This run uses the IHP SG13G2 PDK with a modified .lib file. The gates' delay, capacitance and power values were changed, so the results differ from those of the original IHP SG13G2. The other PDK files (.lef, .gds, wire RC) are unchanged.

## config.mk

```make
export PLATFORM = ihp-sg13g2
export DESIGN_NAME = seg7_scan_mux
export DESIGN_NICKNAME = d
export VERILOG_FILES = /design/src/rtl/seg7_scan_mux.sv
export SDC_FILE = /design/constraint.sdc
export NUM_CORES = 1
export LEC_CHECK = 0
export BUFFER_PORTS_ARGS = -buffer_cell sg13g2_buf_2
export CAP_MARGIN = 10
export CORE_MARGIN = 20
export CORE_UTILIZATION = 48
export CTS_CLUSTER_SIZE = 5
export DETAILED_ROUTE_END_ITERATION = 16
export LIB_FILES = /design/modified/sg13g2_stdcell_typ_1p20V_25C.lib
export PLACE_DENSITY = 0.7
export SETUP_SLACK_MARGIN = 0.1
export SYNTH_ARGS = -nofsm -noshare
export SYNTH_HDL_FRONTEND = slang
export SYNTH_HIERARCHICAL = 1
export SYNTH_SLANG_ARGS = --single-unit
```

## constraint.sdc

```tcl
create_clock -name i_Clk -period 2.1 [get_ports i_Clk]
set_clock_uncertainty 0.15 [all_clocks]
set_input_delay 0.105 -clock i_Clk [delete_from_list [all_inputs] [get_ports i_Clk]]
set_output_delay 0.105 -clock i_Clk [all_outputs]
set_load 0.005 [all_outputs]
```

## src/rtl/seg7_scan_mux.sv

```systemverilog
`timescale 1ns/1ps
// seg7_scan_mux
//   Scans a DIGITS-wide hex value onto a common-anode seven-segment display.
//   The divided clock i_Scan_Clk is treated as asynchronous data: it is
//   synchronised, and each rising edge forms a one-cycle scan tick that
//   advances the displayed digit. New values are staged through a
//   load/pending handshake and committed only at frame boundaries, so a
//   frame never mixes old and new digits.
//
//   Optional feature: define SEG7_BLANK_LEADING_ZERO_EN to blank leading
//   zero digits (digit 0 is never blanked).
//
// Ports
//   i_Clk        system clock (only clock)
//   Reset_n      asynchronous active-low reset
//   i_Scan_Clk   divided scan clock, asynchronous data
//   i_Digits     4*DIGITS value, nibble k = digit k (digit 0 rightmost)
//   i_Load       one-cycle strobe, stage i_Digits
//   o_Pending    staged value awaiting commit
//   o_Anode      active-low digit enables (one-hot-low)
//   o_Seg        active-low segments {g,f,e,d,c,b,a}
//   o_Digit_Idx  index of the digit being driven

// Per-digit hex decoder, active-low gfedcba, with optional forced blank.
module seg7_digit_dec (
  input  logic [3:0] nib,
  input  logic       blank,
  output logic [6:0] seg
);
  always_comb begin
    seg = 7'h7F;
    if (!blank) begin
      case (nib)
        4'h0: seg = 7'h40;
        4'h1: seg = 7'h79;
        4'h2: seg = 7'h24;
        4'h3: seg = 7'h30;
        4'h4: seg = 7'h19;
        4'h5: seg = 7'h12;
        4'h6: seg = 7'h02;
        4'h7: seg = 7'h78;
        4'h8: seg = 7'h00;
        4'h9: seg = 7'h10;
        4'hA: seg = 7'h08;
        4'hB: seg = 7'h03;
        4'hC: seg = 7'h46;
        4'hD: seg = 7'h21;
        4'hE: seg = 7'h06;
        default: seg = 7'h0E;
      endcase
    end
  end
endmodule

module seg7_scan_mux #(
  parameter int DIGITS    = 4,
  parameter int IDX_WIDTH = 2
) (
  input  logic                  i_Clk,
  input  logic                  Reset_n,
  input  logic                  i_Scan_Clk,
  input  logic [4*DIGITS-1:0]   i_Digits,
  input  logic                  i_Load,
  output logic                  o_Pending,
  output logic [DIGITS-1:0]     o_Anode,
  output logic [6:0]            o_Seg,
  output logic [IDX_WIDTH-1:0]  o_Digit_Idx
);

  typedef enum logic {BLANK, SCAN} state_t;

  state_t                     state;
  logic                       s1, s2, s3;
  logic                       tick, wrap, boundary;
  logic [IDX_WIDTH-1:0]       idx, idx_nxt;
  logic [DIGITS-1:0][3:0]     shadow, staged, shadow_nxt;
  logic                       pending;
  logic [DIGITS-1:0]          blank;
  logic [DIGITS-1:0][6:0]     dec_seg;

  // Rising edge of the synchronised scan clock; falling edges are ignored.
  assign tick = s2 & ~s3;

  always_comb begin
    wrap     = (idx == IDX_WIDTH'(DIGITS-1));
    // The first BLANK->SCAN tick starts a frame, as does every wrap.
    boundary = tick & ((state == BLANK) | wrap);
    idx_nxt  = idx;
    if (tick && state == SCAN)
      idx_nxt = wrap ? '0 : idx + IDX_WIDTH'(1);
    // Decode from the post-commit shadow so digit 0 of a new frame
    // already shows the new value.
    shadow_nxt = (boundary && pending) ? staged : shadow;
  end

`ifdef SEG7_BLANK_LEADING_ZERO_EN
  // lz[k]: nibble k and everything above it are zero.
  logic [DIGITS:1] lz;
  assign lz[DIGITS] = 1'b1;
  assign blank[0]   = 1'b0;
  for (genvar k = 1; k < DIGITS; k++) begin : g_lz
    assign lz[k]    = (shadow_nxt[k] == 4'h0) & lz[k+1];
    assign blank[k] = lz[k];
  end
`else
  assign blank = '0;
`endif

  for (genvar k = 0; k < DIGITS; k++) begin : g_dec
    seg7_digit_dec u_dec (
      .nib   (shadow_nxt[k]),
      .blank (blank[k]),
      .seg   (dec_seg[k])
    );
  end

  assign o_Pending = pending;

  always_ff @(posedge i_Clk or negedge Reset_n) begin
    if (!Reset_n) begin
      s1          <= 1'b0;
      s2          <= 1'b0;
      s3          <= 1'b0;
      idx         <= '0;
      shadow      <= '0;
      staged      <= '0;
      pending     <= 1'b0;
      state       <= BLANK;
      o_Anode     <= '1;
      o_Seg       <= 7'h7F;
      o_Digit_Idx <= '0;
    end else begin
      s1 <= i_Scan_Clk;
      s2 <= s1;
      s3 <= s2;

      shadow <= shadow_nxt;

      // A load in the commit cycle restages and keeps pending set; the
      // commit itself used the old staged value above.
      if (i_Load) begin
        staged  <= i_Digits;
        pending <= 1'b1;
      end else if (boundary) begin
        pending <= 1'b0;
      end

      case (state)
        BLANK: begin
          if (tick) begin
            state       <= SCAN;
            idx         <= idx_nxt;
            o_Anode     <= ~(DIGITS'(1) << idx_nxt);
            o_Seg       <= dec_seg[idx_nxt];
            o_Digit_Idx <= idx_nxt;
          end
        end
        default: begin
          if (tick) begin
            idx         <= idx_nxt;
            o_Anode     <= ~(DIGITS'(1) << idx_nxt);
            o_Seg       <= dec_seg[idx_nxt];
            o_Digit_Idx <= idx_nxt;
          end
        end
      endcase
    end
  end

endmodule

```

## ihp-sg13g2_excerpts/config.mk

```make
# From ihp-sg13g2/config.mk (excerpt)
# The design's config.mk overrides what is set with ?=.
export DONT_USE_CELLS += \
sg13g2_lgcp_1 \
sg13g2_sighold \
sg13g2_slgcp_1 \
sg13g2_dfrbp_2
export CORE_MARGIN ?= 17.5
export PLACE_DENSITY ?= 0.65
export MIN_ROUTING_LAYER    ?= Metal2
export MAX_ROUTING_LAYER    ?= Metal5
```

## ihp-sg13g2_excerpts/tech.lef

```lef
# From ihp-sg13g2/lef/sg13g2_tech.lef (excerpt)
LAYER Metal1
  TYPE ROUTING ;
  DIRECTION HORIZONTAL ;
  PITCH 0.42 ;
  WIDTH 0.16 ;
END Metal1
LAYER Metal2
  TYPE ROUTING ;
  DIRECTION VERTICAL ;
  PITCH 0.48 ;
  WIDTH 0.20 ;
END Metal2
LAYER Metal3
  TYPE ROUTING ;
  DIRECTION HORIZONTAL ;
  PITCH 0.42 ;
  WIDTH 0.20 ;
END Metal3
LAYER Metal4
  TYPE ROUTING ;
  DIRECTION VERTICAL ;
  PITCH 0.48 ;
  WIDTH 0.20 ;
END Metal4
LAYER Metal5
  TYPE ROUTING ;
  DIRECTION HORIZONTAL ;
  PITCH 0.42 ;
  WIDTH 0.20 ;
END Metal5
# From ihp-sg13g2/lef/sg13g2_stdcell.lef (excerpt)
SITE CoreSite
  CLASS CORE ;
  SIZE 0.48 BY 3.78 ;
END CoreSite
```

## ihp-sg13g2_excerpts/setRC.tcl

```tcl
# From ihp-sg13g2/setRC.tcl (excerpt)
# kohm/um and pF/um, for estimates until the routed wires are extracted.
set_layer_rc -layer Metal2 -resistance 2.53519E-03 -capacitance 1.69121E-04
set_layer_rc -layer Metal3 -resistance 1.54329E-03 -capacitance 1.82832E-04
set_layer_rc -layer Metal4 -resistance 6.31424E-04 -capacitance 1.66454E-04
set_layer_rc -layer Metal5 -resistance 6.84051E-04 -capacitance 8.57431E-05
set_wire_rc -signal -resistance 2.07259E-03 -capacitance 1.73072E-04
set_wire_rc -clock -resistance 2.48603E-03 -capacitance 1.44812E-04
```

## ihp-sg13g2_excerpts/modified/cells.lib

```liberty
/* Modified .lib (not the original IHP SG13G2 values) */
/* An excerpt, not the whole library; the values are the modified ones that the flow read. It holds,
   for a selection of cell families, the type with the most total area after synthesis of run 1. It
   also covers part of the worst setup path after synthesis of run 1. Delay tables are given for
   some arcs of that path, cut to the rows and columns near its slews and loads. Of an arc's
   conditions, only those that set its delay on the path are kept. The other tables are samples, cut
   to their first index points. Everything else is left out. */
/* /design/modified/sg13g2_stdcell_typ_1p20V_25C.lib (modified) */
library (sg13g2_stdcell_typ_1p20V_25C) {
  delay_model : table_lookup;
  capacitive_load_unit (1,pf);
  leakage_power_unit : "1pW";
  time_unit : "1ns";
  voltage_unit : "1V";
  nom_voltage : 1.2;
  power_lut_template (POWER_7x7ds1) {
    variable_1 : input_transition_time;
    variable_2 : total_output_net_capacitance;
  }
  lu_table_template (TIMING_DELAY_7x7ds1) {
    variable_1 : input_net_transition;
    variable_2 : total_output_net_capacitance;
  }
  power_lut_template (passive_POWER_7x1ds1) {
    variable_1 : input_transition_time;
  }
  cell (sg13g2_a21oi_1) {
    area : 9.072;
    cell_leakage_power : 77.8444;
    pin (Y) {
      direction : "output";
      function : "!((A1*A2)+B1)";
      max_capacitance : 0.3;
      timing () {
        related_pin : "A2";
        timing_sense : negative_unate;
        timing_type : combinational;
        cell_rise (TIMING_DELAY_7x7ds1) {
          index_1 ("0.0186, 0.0966");
          index_2 ("0.001, 0.0234");
          values ( \
            "0.0758248, 0.257302", \
            "0.114712, 0.303099" \
          );
        }
      }
    }
    pin (A1) {
      direction : "input";
      capacitance : 0.00220016;
    }
    pin (A2) {
      direction : "input";
      capacitance : 0.00222613;
    }
    pin (B1) {
      direction : "input";
      capacitance : 0.00210115;
    }
  }
  cell (sg13g2_a22oi_1) {
    area : 10.8486;
    pin (Y) {
      direction : "output";
      function : "!((A1*A2)+(B1*B2))";
      max_capacitance : 0.3;
      timing () {
        related_pin : "B1";
        timing_sense : negative_unate;
        timing_type : combinational;
        when : "(A1 * !A2)";
        cell_fall (TIMING_DELAY_7x7ds1) {
          index_1 ("0.0186, 0.0966");
          index_2 ("0.001, 0.0234");
          values ( \
            "0.0542195, 0.182882", \
            "0.089802, 0.234289" \
          );
        }
      }
    }
    pin (A1) {
      direction : "input";
      capacitance : 0.00226564;
    }
    pin (A2) {
      direction : "input";
      capacitance : 0.00225985;
    }
    pin (B1) {
      direction : "input";
      capacitance : 0.00221765;
    }
    pin (B2) {
      direction : "input";
      capacitance : 0.00220123;
    }
  }
  cell (sg13g2_and2_1) {
    area : 9.072;
    cell_leakage_power : 122.473;
    pin (X) {
      direction : "output";
      function : "(A*B)";
      max_capacitance : 0.3;
      timing () {
        related_pin : "A";
        timing_sense : positive_unate;
        timing_type : combinational;
        cell_rise (TIMING_DELAY_7x7ds1) {
          index_1 ("0.0186, 0.0966, 0.174");
          index_2 ("0.001, 0.0234");
          values ( \
            "0.0576788, 0.117521", \
            "0.0856839, 0.146373", \
            "0.104062, 0.16547" \
          );
        }
      }
    }
    pin (A) {
      direction : "input";
      capacitance : 0.00185607;
    }
    pin (B) {
      direction : "input";
      capacitance : 0.00185137;
    }
  }
  cell (sg13g2_buf_8) {
    area : 23.5872;
    cell_leakage_power : 380.98;
    pin (X) {
      direction : "output";
      function : "A";
      max_capacitance : 2.4;
      timing () {
        related_pin : "A";
        timing_sense : positive_unate;
        timing_type : combinational;
        cell_fall (TIMING_DELAY_7x7ds1) {
          index_1 ("0.0186, 0.0966, 0.174");
          index_2 ("0.001, 0.1872");
          values ( \
            "0.0825834, 0.168445", \
            "0.131259, 0.218706", \
            "0.163667, 0.253949" \
          );
        }
      }
    }
    pin (A) {
      direction : "input";
      capacitance : 0.00796618;
    }
  }
  cell (sg13g2_dfrbpq_1) {
    area : 48.9888;
    cell_leakage_power : 336.941;
    pin (Q) {
      direction : "output";
      function : "IQ";
      max_capacitance : 0.3;
      timing () {
        related_pin : "CLK";
        timing_sense : non_unate;
        timing_type : rising_edge;
        cell_rise (TIMING_DELAY_7x7ds1) {
          index_1 ("0.0186, 0.0966");
          index_2 ("0.001, 0.0234");
          values ( \
            "0.214147, 0.303532", \
            "0.26562, 0.355792" \
          );
        }
      }
    }
    pin (CLK) {
      direction : "input";
      capacitance : 0.00224344;
      internal_power () {
        rise_power (passive_POWER_7x1ds1) {
          index_1 ("0.0186, 0.0966");
          values ( \
            "0.00839557, 0.00810198" \
          );
        }
      }
    }
    pin (D) {
      direction : "input";
      capacitance : 0.00114989;
    }
    pin (RESET_B) {
      direction : "input";
      capacitance : 0.00412019;
    }
    ff (IQ,IQN) {
      clear : "RESET_B'";
      clocked_on : "CLK";
      next_state : "D";
    }
  }
  cell (sg13g2_inv_1) {
    area : 5.4432;
    cell_leakage_power : 32.1316;
    pin (Y) {
      direction : "output";
      function : "!(A)";
      max_capacitance : 0.3;
      timing () {
        related_pin : "A";
        timing_sense : negative_unate;
        timing_type : combinational;
        cell_rise (TIMING_DELAY_7x7ds1) {
          index_1 ("0.0186, 0.0966, 0.174");
          index_2 ("0.001, 0.0234, 0.039");
          values ( \
            "0.0261172, 0.107819, 0.162734", \
            "0.0505884, 0.161771, 0.218874", \
            "0.0628133, 0.204508, 0.268271" \
          );
        }
      }
    }
    pin (A) {
      direction : "input";
      capacitance : 0.00272408;
    }
  }
  cell (sg13g2_mux2_1) {
    area : 18.144;
    cell_leakage_power : 224.168;
    pin (X) {
      direction : "output";
      function : "(!S*A0)+(S*A1)";
      max_capacitance : 0.3;
      timing () {
        related_pin : "S";
        timing_sense : negative_unate;
        timing_type : combinational;
        when : "(A0 * !A1)";
        cell_rise (TIMING_DELAY_7x7ds1) {
          index_1 ("0.0186, 0.0966");
          index_2 ("0.001, 0.0234");
          values ( \
            "0.0970721, 0.155235", \
            "0.125045, 0.183296" \
          );
        }
      }
      internal_power () {
        related_pin : "S";
        rise_power (POWER_7x7ds1) {
          index_1 ("0.0186, 0.0966, 0.174");
          index_2 ("0.001, 0.0234, 0.039");
          values ( \
            "0.00962138, 0.0100248, 0.010054", \
            "0.00952456, 0.00990753, 0.00996944", \
            "0.00949148, 0.00979941, 0.00986471" \
          );
        }
      }
    }
    pin (A0) {
      direction : "input";
      capacitance : 0.00269713;
    }
    pin (A1) {
      direction : "input";
      capacitance : 0.00279807;
    }
    pin (S) {
      direction : "input";
      capacitance : 0.0048988;
    }
  }
  cell (sg13g2_nand2_1) {
    area : 7.2576;
    cell_leakage_power : 46.31;
    pin (Y) {
      direction : "output";
      function : "!(A*B)";
      max_capacitance : 0.3;
      timing () {
        related_pin : "A";
        timing_sense : negative_unate;
        timing_type : combinational;
        cell_fall (TIMING_DELAY_7x7ds1) {
          index_1 ("0.0186, 0.0966");
          index_2 ("0.001, 0.0234");
          values ( \
            "0.0256269, 0.105521", \
            "0.0449915, 0.140759" \
          );
        }
      }
    }
    pin (A) {
      direction : "input";
      capacitance : 0.0026262;
    }
    pin (B) {
      direction : "input";
      capacitance : 0.00271009;
    }
  }
  cell (sg13g2_nor2b_1) {
    area : 9.072;
    cell_leakage_power : 58.6161;
    pin (Y) {
      direction : "output";
      function : "!(A+!B_N)";
      max_capacitance : 0.3;
    }
    pin (A) {
      direction : "input";
      capacitance : 0.00242649;
    }
    pin (B_N) {
      direction : "input";
      capacitance : 0.00188072;
    }
  }
  cell (sg13g2_nor3_1) {
    area : 9.072;
    pin (Y) {
      direction : "output";
      function : "!(A+B+C)";
      max_capacitance : 0.3;
      timing () {
        related_pin : "B";
        timing_sense : negative_unate;
        timing_type : combinational;
        cell_fall (TIMING_DELAY_7x7ds1) {
          index_1 ("0.0966, 0.174, 0.3294");
          index_2 ("0.001, 0.0234");
          values ( \
            "0.0721894, 0.16044", \
            "0.0928018, 0.206317", \
            "0.120217, 0.275417" \
          );
        }
      }
    }
    pin (A) {
      direction : "input";
      capacitance : 0.00249911;
    }
    pin (B) {
      direction : "input";
      capacitance : 0.00250848;
    }
    pin (C) {
      direction : "input";
      capacitance : 0.00240597;
    }
  }
  cell (sg13g2_o21ai_1) {
    area : 9.072;
    cell_leakage_power : 93.7136;
    pin (Y) {
      direction : "output";
      function : "!((A1+A2)*B1)";
      max_capacitance : 0.3;
      timing () {
        related_pin : "A1";
        timing_sense : negative_unate;
        timing_type : combinational;
        cell_rise (TIMING_DELAY_7x7ds1) {
          index_1 ("0.0186, 0.0966, 0.174");
          index_2 ("0.001, 0.0234");
          values ( \
            "0.0634994, 0.212446", \
            "0.0905809, 0.24323", \
            "0.10819, 0.269577" \
          );
        }
      }
      internal_power () {
        related_pin : "B1";
        rise_power (POWER_7x7ds1) {
          index_1 ("0.0186, 0.0966, 0.174");
          index_2 ("0.001, 0.0234, 0.039");
          values ( \
            "0.00172614, 0.00224959, 0.00224182", \
            "0.00156982, 0.00200902, 0.00204874", \
            "0.00172095, 0.00186158, 0.00200056" \
          );
        }
      }
    }
    pin (A1) {
      direction : "input";
      capacitance : 0.00306811;
    }
    pin (A2) {
      direction : "input";
      capacitance : 0.00303995;
    }
    pin (B1) {
      direction : "input";
      capacitance : 0.00292076;
    }
  }
  cell (sg13g2_or3_1) {
    area : 12.7008;
    cell_leakage_power : 69.4961;
    pin (X) {
      direction : "output";
      function : "(A+B+C)";
      max_capacitance : 0.3;
      timing () {
        related_pin : "A";
        timing_sense : positive_unate;
        timing_type : combinational;
        cell_rise (TIMING_DELAY_7x7ds1) {
          index_1 ("0.0186, 0.0966, 0.174");
          index_2 ("0.001, 0.0234");
          values ( \
            "0.0845689, 0.173178", \
            "0.138129, 0.227255", \
            "0.174543, 0.265099" \
          );
        }
      }
    }
    pin (A) {
      direction : "input";
      capacitance : 0.00189379;
    }
    pin (B) {
      direction : "input";
      capacitance : 0.00184517;
    }
    pin (C) {
      direction : "input";
      capacitance : 0.00175425;
    }
  }
  cell (sg13g2_tielo) {
    area : 7.2576;
    cell_leakage_power : 51.4847;
    pin (L_LO) {
      direction : "output";
      function : "0";
    }
  }
  cell (sg13g2_xnor2_1) {
    area : 14.5152;
    cell_leakage_power : 136.337;
    pin (Y) {
      direction : "output";
      function : "!(A^B)";
      max_capacitance : 0.3;
      timing () {
        related_pin : "A";
        timing_sense : non_unate;
        timing_type : combinational;
        cell_rise (TIMING_DELAY_7x7ds1) {
          index_1 ("0.0186, 0.0966, 0.174");
          index_2 ("0.001, 0.0234, 0.039");
          values ( \
            "0.0587478, 0.201328, 0.298455", \
            "0.0884928, 0.23607, 0.333589", \
            "0.106971, 0.266076, 0.364438" \
          );
        }
      }
    }
    pin (A) {
      direction : "input";
      capacitance : 0.00416012;
    }
    pin (B) {
      direction : "input";
      capacitance : 0.00376535;
    }
  }
}
```

(results with the modified .lib)
# The excerpt's cells in the synthesized netlist of run 1
# cell_type n area_um2
set synth_cells_by_type {}
lappend synth_cells_by_type {dfrbpq_1 50 2449.4}
lappend synth_cells_by_type {mux2_1 42 762.0}
lappend synth_cells_by_type {o21ai_1 39 353.8}
lappend synth_cells_by_type {a21oi_1 34 308.4}
lappend synth_cells_by_type {buf_8 12 283.0}
lappend synth_cells_by_type {and2_1 16 145.2}
lappend synth_cells_by_type {nor2b_1 16 145.2}
lappend synth_cells_by_type {inv_1 26 141.5}
lappend synth_cells_by_type {nand2_1 17 123.4}
lappend synth_cells_by_type {a22oi_1 11 119.3}
lappend synth_cells_by_type {nor3_1 13 117.9}
lappend synth_cells_by_type {xnor2_1 2 29.0}
lappend synth_cells_by_type {or3_1 1 12.7}
lappend synth_cells_by_type {tielo 1 7.3}
lappend synth_cells_by_type {{types not in the excerpt (17)} 82 934.4}
lappend synth_cells_by_type {{all cells} 362 5932.7}

# Slew, load and delay along the worst setup path after synthesis of run 1
# No wires, ideal clock.
dict set report synth_path_start {
  kind {register -> register}
  launch_clk_at_ns 0.0000
}
# cell_type arc edges input_slew_ns fanout output_load_pF cell_delay_ns
set synth_arcs {}
lappend synth_arcs {dfrbpq_1 {CLK to Q} {rise to rise} 0.0000 3 0.0154 0.2591}
lappend synth_arcs {buf_8 {A to X} {rise to rise} 0.0990 10 0.0278 0.1377}
lappend synth_arcs {nand2_1 {A to Y} {rise to fall} 0.0404 1 0.0022 0.0355}
lappend synth_arcs {a21oi_1 {A2 to Y} {fall to rise} 0.0326 2 0.0075 0.1357}
lappend synth_arcs {nand2_2 {B to Y} {rise to fall} 0.1269 7 0.0370 0.1332}
lappend synth_arcs {buf_8 {A to X} {fall to fall} 0.1075 10 0.0485 0.1583}
lappend synth_arcs {mux2_1 {S to X} {fall to rise} 0.0476 2 0.0092 0.1289}
lappend synth_arcs {buf_8 {A to X} {rise to rise} 0.0464 10 0.0253 0.1034}
lappend synth_arcs {nor2b_2 {B_N to Y} {rise to rise} 0.0358 4 0.0094 0.1453}
lappend synth_arcs {a22oi_1 {B1 to Y} {rise to fall} 0.0862 1 0.0022 0.0928}
lappend synth_arcs {a21oi_1 {A1 to Y} {fall to rise} 0.0671 2 0.0047 0.1182}
lappend synth_arcs {nor2b_1 {B_N to Y} {rise to rise} 0.0969 1 0.0023 0.1472}
lappend synth_arcs {a22oi_1 {B1 to Y} {rise to fall} 0.0580 1 0.0021 0.0790}
lappend synth_arcs {a22oi_1 {B1 to Y} {fall to rise} 0.0817 1 0.0025 0.1254}
lappend synth_arcs {nor3_1 {B to Y} {rise to fall} 0.0969 1 0.0012 0.0729}
dict set report synth_path_end {
  arrival_time_ns 1.8727
  t_required_ns 1.7760
  setup_slack_ns -0.0967
}

(results with the modified .lib)
==> results of run 1 <==
-- stage by stage --
stage                     std cells  area [um2]
after floorplan                 386        6140
after detailed placement        448        6480
final                           515        7490
after global placement          448        6480
after CTS                       507        7340
after global routing            515        7490
-- worst paths after layout --
check,from,endpoint,slack [ps],depth (start not counted)
setup / recovery,s3,o_Seg[5],-3,14
hold / removal,i_Load,o_Pending,110,3
setup reg to reg,s3,o_Seg[5],-3,14
hold reg to reg,s1,s2,130,0
max in group asynchronous,Reset_n,o_Seg[0],730,4
min in group asynchronous,Reset_n,s3,390,2
-- metal layers --
layer   track usage  up-vias  wire (um)
Metal1            -     1579          -
Metal2        0.184     1254       6340
Metal5            0        -          0
Metal3        0.105      108       4630
Metal4            0        0        448
-- cell families (layout without fill, tap and decap cells) --
kind of cell           after synthesis  count (layout)  share of synthesized area
AO/OA/AOI/OAI                      101             101                      0.171
XOR/XNOR                             3               3                    0.00734
buffers and inverters               49             178                     0.0951
flip-flops                          50              50                      0.413
multiplexers                        46              46                      0.142
other                                1              25                    0.00122
AND/OR/NAND/NOR                    112             112                      0.171
-- synthesized netlist by cell type --
cell       n
a21o_1     8
a21oi_1   34
a21oi_2    3
a221oi_1   6
a22oi_1   11
and2_1    16
buf_1      4
buf_16     1
buf_2      4
buf_4      2
buf_8     12
dfrbpq_1  50
inv_1     26
mux2_1    42
mux2_2     4
nand2_1   17
nand2_2    1
nand2b_1  12
nand3_1    3
nand3b_1   7
nor2_1    17
nor2_2     2
nor2b_1   16
nor2b_2    6
nor3_1    13
nor4_1     1
o21ai_1   39
or3_1      1
tielo      1
xnor2_1    2
xor2_1     1
-- what timing repair did --
action / CTS / global route
endpoints found under the setup margin: 7 / 7
gates resized for setup: 36 / 17
hold buffers: 19 / 0
setup buffers: 25 / 8
endpoints found under the hold margin: 21 / 0
pin swaps: 22 / 20
-- final cells by class --
type | count | area (um2)
Sequential cell | 50 | 2450
Inverter | 26 | 147
Multi-Input combinational cell | 262 | 3070
Tie cell | 25 | 181
Fill cell | 596 | 4240
Timing Repair Buffer | 137 | 1460
Clock buffer | 15 | 185
-- cells in the final DEF (no fill, tap or decap), types with 7 or more instances in the layout --
cell	Yosys	final
a21oi_2	3	14
dfrbpq_1	50	47
nor2_1	17	15
a21o_1	8	8
mux2_2	4	17
buf_4	2	10
mux2_1	42	29
a22oi_1	11	11
inv_1	26	23
o21ai_1	39	39
nor2b_1	16	14
buf_8	12	13
nor2b_2	6	8
nor3_1	13	7
and2_1	16	15
nand2_1	17	16
buf_1	4	66
a21oi_1	34	23
buf_2	4	44
tielo	1	25
nand3b_1	7	7
dlygate4sd3_1	0	19
nand2b_1	12	12
-- where the power goes --
part / switching, mW / internal (mW) / total [mW]
Clock: 0.196 / 0.196 / 0.392
Sequential: 0.0578 / 1.26 / 1.32
Combinational: 1.02 / 1.01 / 2.04
-- critical path: stages, from the launching register on --
cell,delay [ps]
dfrbpq_1,260
nand2b_1,80
a21oi_2,130
nand2_2,90
buf_8,140
mux2_2,170
buf_8,120
nor2b_2,40
a21oi_2,80
o21ai_1,70
buf_1,100
mux2_1,110
a21oi_2,110
a22oi_1,120
nor3_1,130
-- registers in the layout, indices dropped and copies added, names as in the netlist --
register	cells
shadow	16
staged	16
o_Seg	7
o_Anode	4
idx	2
o_Pending	1
s1	1
s2	1
s3	1
state	1
==> run summary, run 1 <==
Syn Std Cell Area -> 0.00593 mm2
Initial Util -> 0.506
TritonCTS clock tree -> built
Share of cells above drive strength 1 -> 0.245
Total GRT Usage -> 0.0701
DRT iter0 DRCs -> 157
Setup violations, final -> 1
GPL Wtd Cong -> 0.490
Clk slew on worst S/H paths -> 70 ps
Cell accounting for the most synthesized area -> dfrbpq_1
Fin util -> 0.639
Tot Pwr -> 3.75 mW
Peak VDD IR -> 0.00681 V
ANT nets after route -> 0
# IOs -> 34
Seq/Total Area, Yosys -> 0.413
Worst setup path category -> reg2reg
Crit. End Element -> register
DRC -> 0
Synth Warn # -> 7
Gate Count Post-Synth -> 362
Outcome -> finished, violations left
Num CTS Buffers -> 9
Routed WL -> 11,400 um
IO Port Bufs -> 33
Yosys reg bits -> 50
Antenna diodes -> 0
Hpwl dp -> 8290 um
Leak -> 257 nW
Routed len/inst -> 22.2 um
Longest Clk Path Bufs -> 2
Slew margin rel. -> 0.875
Largest net degree at the start of global routing -> 9
Worst endpoint required time -> 2070 ps
Final setup margin -> -3.35 ps
Max Fanout on Critical Path -> 8
Failing checks -> negative setup slack
Max cap viols -> 0
Vias in the first global route -> 2,968
Top-area cell type share of the netlist area -> 0.413
Hold Vio Cnt, Final -> 0
Clock sink count -> 50
Global-route wire length before repair -> 18,100 um
Layout Nets -> 531
Core box area -> 0.0117 mm2
CTS Root Cell -> buf_4
Fmax achieved -> 475 MHz
WHS -> 112 ps
Vias -> 2,941
Tmin final -> 2100 ps
Die Y -> 151 um
Syn_area_per_cell -> 16.4 um2
Fin crit share -> 1.00
Most area-consuming cells after synthesis -> dfrbpq_1, mux2_1, o21ai_1
Total negative slack -> -3.35 ps
Die X -> 151 um
Tap Count -> 0
Cell variety after synth -> 31
Initial DRT Pass Iterations -> 4
Hold WC Path Type -> in2reg
CP startpoint kind -> register
Area grow syn2layout -> 26.3%
Setup slack at placement -> -101 ps
GRT Residual Overflow -> 0
Initial antenna violation count -> 0
H-tree lvl count -> 3
Pins Over Slew Limit -> 0
Die area -> 0.0229 mm2
Worst skew pair latency -> 320 ps
Via density -> 5.71
Critical path arrival -> 2070 ps
Max-fanout violation count -> 0
RSZ-0062 raised after global routing -> true
Worst-Margin Slew -> 314 ps
Cell Pwr Density -> 500 mW/mm2
FP Rows -> 28
(Power assumes the default switching activity.)
==> run 2: changes to the inputs <==
- ABC_AREA: unset -> 1
- PLACE_DENSITY: 0.7 -> 0.71
(results with the modified .lib)
==> run summary, run 2 <==
CP startpoint kind -> register
Routed WL -> 11,500 um
Dominant synthesized flop cell -> dfrbpq_1
WHS -> 127 ps
H-tree lvl count -> 3
Global-route wire length before repair -> 18,000 um
Crit-path max cell delay -> 290 ps
Share of cells above drive strength 1 -> 0.295
Worst-Margin Slew -> 323 ps
Via density -> 5.39
Top-area cell type share of the netlist area -> 0.430
Outcome -> finished, final reports clean
RR Endpoint -> o_Seg[0]
Commonest non-fill, non-tap cells in the layout -> nand2_1, buf_1, buf_2
Layout Nets -> 615
Initial antenna violation count -> 0
Fmax achieved -> 489 MHz
Antenna diodes -> 0
Clk slew on worst S/H paths -> 70 ps
WP depth -> 15
Peak VDD IR -> 0.00534 V
Core box area -> 0.0115 mm2
Vias in the first global route -> 3,108
Hold WC Path Type -> reg2reg
Die area -> 0.0222 mm2
Worst endpoint required time -> 2120 ps
Max-fanout violation count -> 0
Setup crit start -> s3
Largest net degree at the start of global routing -> 9
Worst setup path category -> reg2reg
DRC -> 0
ANT nets after route -> 0
Gr busiest metal -> Metal2
FP Rows -> 28
Hpwl dp -> 7710 um
Hold Vio Cnt, Final -> 0
Yosys reg bits -> 50
DRT iter0 DRCs -> 189
Most used cell, CP -> buf_1
GRT Residual Overflow -> 0
Vias -> 3,226
Syn_area_per_cell -> 12.9 um2
Most common cell in the netlist -> nand2_1
Synth Warn # -> 7
Initial DRT Pass Iterations -> 5
Fin cells -> 599
Leak -> 226 nW
Cell variety after synth -> 23
Die Y -> 149 um
Biggest regs -> shadow (16), staged (16), o_Seg (7)
Fin util -> 0.665
Dpl cells -> 503
Num CTS Buffers -> 9
Syn Std Cell Area -> 0.00570 mm2
Max cap viols -> 0
Cell Pwr Density -> 456 mW/mm2
Metal3 usage -> 0.0914
Slew margin rel. -> 0.871
Worst skew pair latency -> 320 ps
Tot Pwr -> 3.48 mW
RSZ-0062 raised after global routing -> true
Metal2 Track Usage GR -> 0.203
Fin crit share -> 0.974
Pins Over Slew Limit -> 0
Most common cell after layout, fill and taps aside -> nand2_1
Setup violations, final -> 0
Die X -> 149 um
# IOs -> 34
GPL Wtd Cong -> 0.470
Worst reg-to-reg path cell count -> 15
Routed len/inst -> 19.2 um
Total negative slack -> 0 ps
Tap Count -> 0
Critical path endpoint -> o_Seg[0]
Cell accounting for the most synthesized area -> dfrbpq_1
Tmin final -> 2050 ps
Delay-heaviest family, CP -> buffers and inverters
Top cells by count, synth -> nand2_1, inv_1, dfrbpq_1, nand3_1, o21ai_1
Buf+Inv Stages, Crit Path -> 9
Max Fanout on Critical Path -> 5
Crit path max-delay cell type -> dfrbpq_2
Total GRT Usage -> 0.0706
Gate Count Post-Synth -> 441
Worst R2R Start -> s3
TritonCTS clock tree -> built
CTS Root Cell -> buf_4
Metal4 Track Usage GR -> 0.00232
Longest Clk Path Bufs -> 2
Most area-consuming cells after synthesis -> dfrbpq_1, nand2_1, nand3_1
Area grow syn2layout -> 34.0%
Clock sink count -> 50
Cells along the critical path -> inv_4 -> buf_1 -> buf_1 -> buf_1 -> buf_1 -> buf_1 -> buf_2 -> nand4_1 -> buf_2 -> buf_8 -> nand4_1 -> nand2_1 -> nor2_1 -> nand2_2 -> nand2_1
Seq/Total Area, Yosys -> 0.430
Crit. End Element -> register
Initial Util -> 0.496
Flop2flop setup slack -> 50 ps
IO Port Bufs -> 33
Critical path arrival -> 2070 ps
run 2: changes by cell type in the layout (fill, tap and decap cells not counted), moves of 17 or more:
cell | before | now
mux2_2 | 17 | 0
a21oi_1 | 23 | 0
mux2_1 | 29 | 0
nand3_1 | 3 | 48
nand4_1 | 0 | 18
tielo | 25 | 6
inv_2 | 3 | 22
inv_1 | 23 | 40
nand2_1 | 16 | 112
nand2_2 | 2 | 38
run 2: how the worst min path moves through the flow:
stage,start,to,slack (ps),depth (start not counted)
2_1_floorplan,i_Scan_Clk,s1,-0.8,0
3_3_place_gp,i_Scan_Clk,s1,80,1
3_5_place_dp,i_Scan_Clk,s1,80,1
4_1_cts,s1,s2,130,0
5_1_grt,s1,s2,140,0
6_report,s1,s2,130,0
run 2: cell type report:
type | count | area [um2]
clock buffer | 15 | 185
fill | 602 | 3850
inverter | 75 | 526
multi-input combinational | 302 | 2700
sequential | 50 | 2450
tie | 6 | 43.5
timing repair buffer | 151 | 1730
run 2: worst register-to-register path, stage by stage, from the launching register on:
cell      delay [ps]
dfrbpq_2         290
inv_4             40
buf_1             80
buf_1            100
buf_1            100
buf_1            100
buf_1            100
buf_2            110
nand4_1          190
buf_2            220
buf_8            120
nand4_1           40
nand2_1           60
nor2_1           140
nand2_2           50
nand2_1           30
run 2: report_power, final:
part / switching [mW] / internal (mW) / total (mW)
clock network: 0.195 / 0.196 / 0.391
registers: 0.0588 / 1.25 / 1.31
logic: 1.02 / 0.766 / 1.78
run 2: kinds of logic (layout without fill, tap and decap cells):
family | count (synthesis) | count (layout) | share of synthesized area
AOI/OAI and AO/OA | 49 | 49 | 0.0786
buffers and inverters | 88 | 241 | 0.114
DFF | 50 | 50 | 0.430
other | 1 | 6 | 0.00127
and+or+nand+nor | 253 | 253 | 0.376
run 2: metrics by stage:
stage / cell area [um2] / setup slack (ps)
6_report: 7640 / 54.3
5_1_grt: 7640 / -91.9
4_1_cts: 7190 / 65.9
3_5_place_dp: 6200 / -62.7
3_3_place_gp: 6200 / -12.8
2_1_floorplan: 5740 / 224
run 2: per-layer routing:
metal / vias up / part of all wire / wire length [um]
Metal3: 89 / 0.34 / 3960
Metal4: 0 / 0.054 / 615
Metal2: 1396 / 0.60 / 6920
Metal5: - / 0 / 0
Metal1: 1741 / - / -
run 2: what timing repair did:
item	CTS	global route
hold buffers	22	0
setup buffers	41	19
hold endpoints to repair	21	0
pin swaps	27	38
resized for setup	25	53
setup endpoints to repair	7	13
==> run 3: changes to the inputs <==
- SYNTH_HIERARCHICAL: 1 -> unset
(results with the modified .lib)
==> run summary, run 3 <==
Outcome -> finished, final reports clean
Tmin final -> 1860 ps
Share of cells above drive strength 1 -> 0.129
WHS -> 17.5 ps
Fmax achieved -> 538 MHz
Area grow syn2layout -> 18.0%
GPL Wtd Cong -> 0.484
Yosys reg bits -> 50
Metal4 Track Usage GR -> 0.00216
Total negative slack -> 0 ps
Syn_area_per_cell -> 13.0 um2
Pins Over Slew Limit -> 0
Setup violations, final -> 0
Synth Warn # -> 1
Largest net degree at the start of global routing -> 9
Worst setup path category -> reg2reg
Cell variety after synth -> 19
Area of the multi-input gates -> 0.00252 mm2
Vias -> 2,888
Most common cell in the netlist -> nand2_1
Leak -> 249 nW
Crit path max-delay cell type -> dfrbpq_1
CP startpoint kind -> register
CTS Root Cell -> buf_4
Post-synthesis mux area share -> 0.0202
Antenna diodes -> 0
Mapped Nets -> 435
Die area -> 0.0213 mm2
Fin crit share -> 0.886
Biggest regs -> shadow (16), staged (16), o_Seg (7)
Hold Vio Cnt, Final -> 0
Switching pwr -> 1.10 mW
Dpl cells -> 460
Worst endpoint required time -> 2130 ps
Post-synthesis simple-gate area fraction -> 0.385
ANT nets after route -> 0
Top-area cell type share of the netlist area -> 0.454
Compound-gate portion of the synthesized area -> 0.0528
FP Rows -> 27
Max cap viols -> 0
Fin util -> 0.590
Dominant synthesized flop cell -> dfrbpq_1
Core box area -> 0.0108 mm2
Critical path arrival -> 1890 ps
Comb power frac -> 0.428
Routed WL -> 10,400 um
Metal3 routed WL -> 4250 um
Initial antenna violation count -> 0
Initial DRT Pass Iterations -> 4
Delay-heaviest family, CP -> buffers and inverters
Clock sink count -> 50
Longest Clk Path Bufs -> 2
Fin cells -> 503
GRT Residual Overflow -> 0
H-tree lvl count -> 3
Net Sw Frac -> 0.365
Flop2flop setup slack -> 240 ps
Internal -> 1.92 mW
Metal4 WL -> 639 um
Global-route wire length before repair -> 16,300 um
Num CTS Buffers -> 9
Metal3 usage -> 0.0969
Max-fanout violation count -> 0
Cell accounting for the most synthesized area -> dfrbpq_1
Most common cell after layout, fill and taps aside -> nand2_1
Cell Pwr Density -> 474 mW/mm2
Buf+Inv Stages, Crit Path -> 5
Largest family of logic cells by synthesized area -> simple AND/OR/NAND/NOR gates
DRT Metal2 WL -> 5460 um
Crit. End Element -> register
Tot Pwr -> 3.01 mW
Gate Count Post-Synth -> 415
Layout Nets -> 519
Die X -> 146 um
Crit-path max cell delay -> 260 ps
Vias in the first global route -> 2,756
Clock share of power -> 0.132
TritonCTS clock tree -> built
IO Port Bufs -> 33
Hold WC Path Type -> in2reg
Slew margin rel. -> 0.897
Register area -> 0.00245 mm2
Max Fanout on Critical Path -> 8
DRC -> 0
Hpwl dp -> 7910 um
Worst-Margin Slew -> 259 ps
Routed len/inst -> 20.6 um
Syn Std Cell Area -> 0.00539 mm2
Worst skew pair latency -> 320 ps
Xor/xnor share of the synthesized area -> 0.00808
Tap Count -> 0
Part of the power in registers -> 0.440
DRT iter0 DRCs -> 89
Die Y -> 146 um
Gr busiest metal -> Metal2
Via density -> 5.74
Initial Util -> 0.500
Cells along the critical path -> inv_1 -> nor2_2 -> nand3_1 -> buf_4 -> buf_2 -> o21ai_1 -> buf_1 -> nand3_1 -> nand3b_1 -> nand2_1 -> inv_1 -> nand3b_1 -> nand2_1
Metal2 Track Usage GR -> 0.177
Peak VDD IR -> 0.00592 V
Top cells by count, synth -> nand2_1, inv_1, dfrbpq_1, nand3_1, o21ai_1
# IOs -> 34
Total GRT Usage -> 0.0665
Most area-consuming cells after synthesis -> dfrbpq_1, nand2_1, nand3_1
Clk slew on worst S/H paths -> 70 ps
Filler cell count -> 602
RSZ-0062 raised after global routing -> false
Seq/Total Area, Yosys -> 0.454
Commonest non-fill, non-tap cells in the layout -> nand2_1, nand3_1, inv_1
run 3: changes by cell type after synthesis, moves of 4 or more:
cell	change
buf_2	+5
inv_1	-4
inv_2	-8
inv_4	-10
mux2_1	+6
nand2_1	+37
nand2_2	-14
nor2_1	-5
nor2_2	-7
nor2b_1	-6
o21ai_1	-18
run 3: worst register-to-register path, stage delays in order, from the launching register on:
cell	delay, ps
dfrbpq_1	260
inv_1	50
nor2_2	150
nand3_1	100
buf_4	150
buf_2	140
o21ai_1	230
buf_1	180
nand3_1	70
nand3b_1	50
nand2_1	40
inv_1	50
nand3b_1	70
nand2_1	30
run 3: per-layer routing:
metal | vias up | part of all wire
Metal5 | - | 0
Metal4 | 0 | 0.062
Metal3 | 98 | 0.41
Metal2 | 1265 | 0.53
Metal1 | 1525 | -
run 3: timing repair:
| action | CTS | global route |
|---|---|---|
| gates resized for setup | 0 | 8 |
| hold buffers | 21 | 0 |
| hold endpoints to repair | 21 | 0 |
| setup buffers | 0 | 7 |
| setup endpoints to repair | 0 | 7 |
run 3: area by class of cell:
type / count / share of cell area
sequential: 50 / 0.386
multi-input combinational: 298 / 0.396
clock buffer: 15 / 0.0291
timing repair buffer: 88 / 0.144
inverter: 52 / 0.0453
run 3: cell families (layout without fill, tap and decap cells):
family	Yosys count	count (layout)
flip-flops	50	50
multiplexers	6	6
AO/OA/AOI/OAI	31	31
buffers and inverters	67	155
AND/OR/NAND/NOR	258	258
XOR/XNOR	3	3
run 3: path summary, 6_finish.rpt:
path	start	to	cells past startpoint
setup / recovery	s2	o_Seg[1]	13
hold / removal	i_Load	staged[8]	3
setup reg to reg	s2	o_Seg[1]	13
hold reg to reg	s1	s2	0
max in group asynchronous	Reset_n	shadow[5]	4
min in group asynchronous	Reset_n	idx[0]	2
run 3: power by group through the flow:
stage	Sequential, mW	Combinational, mW	Clock [mW]
after floorplan	1.32	0.882	0
after global placement	1.34	1.20	0
after detailed placement	1.34	1.21	0
after CTS	1.32	1.25	0.413
after global routing	1.34	1.47	0.441
final	1.33	1.29	0.399
run 3: stage by stage:
stage / worst slack (ps) / instance area [um2]
4_1_cts: 165 / 6280
5_1_grt: 57.5 / 6360
3_3_place_gp: 251 / 5750
2_1_floorplan: 557 / 5390
3_5_place_dp: 187 / 5750
6_report: 240 / 6360
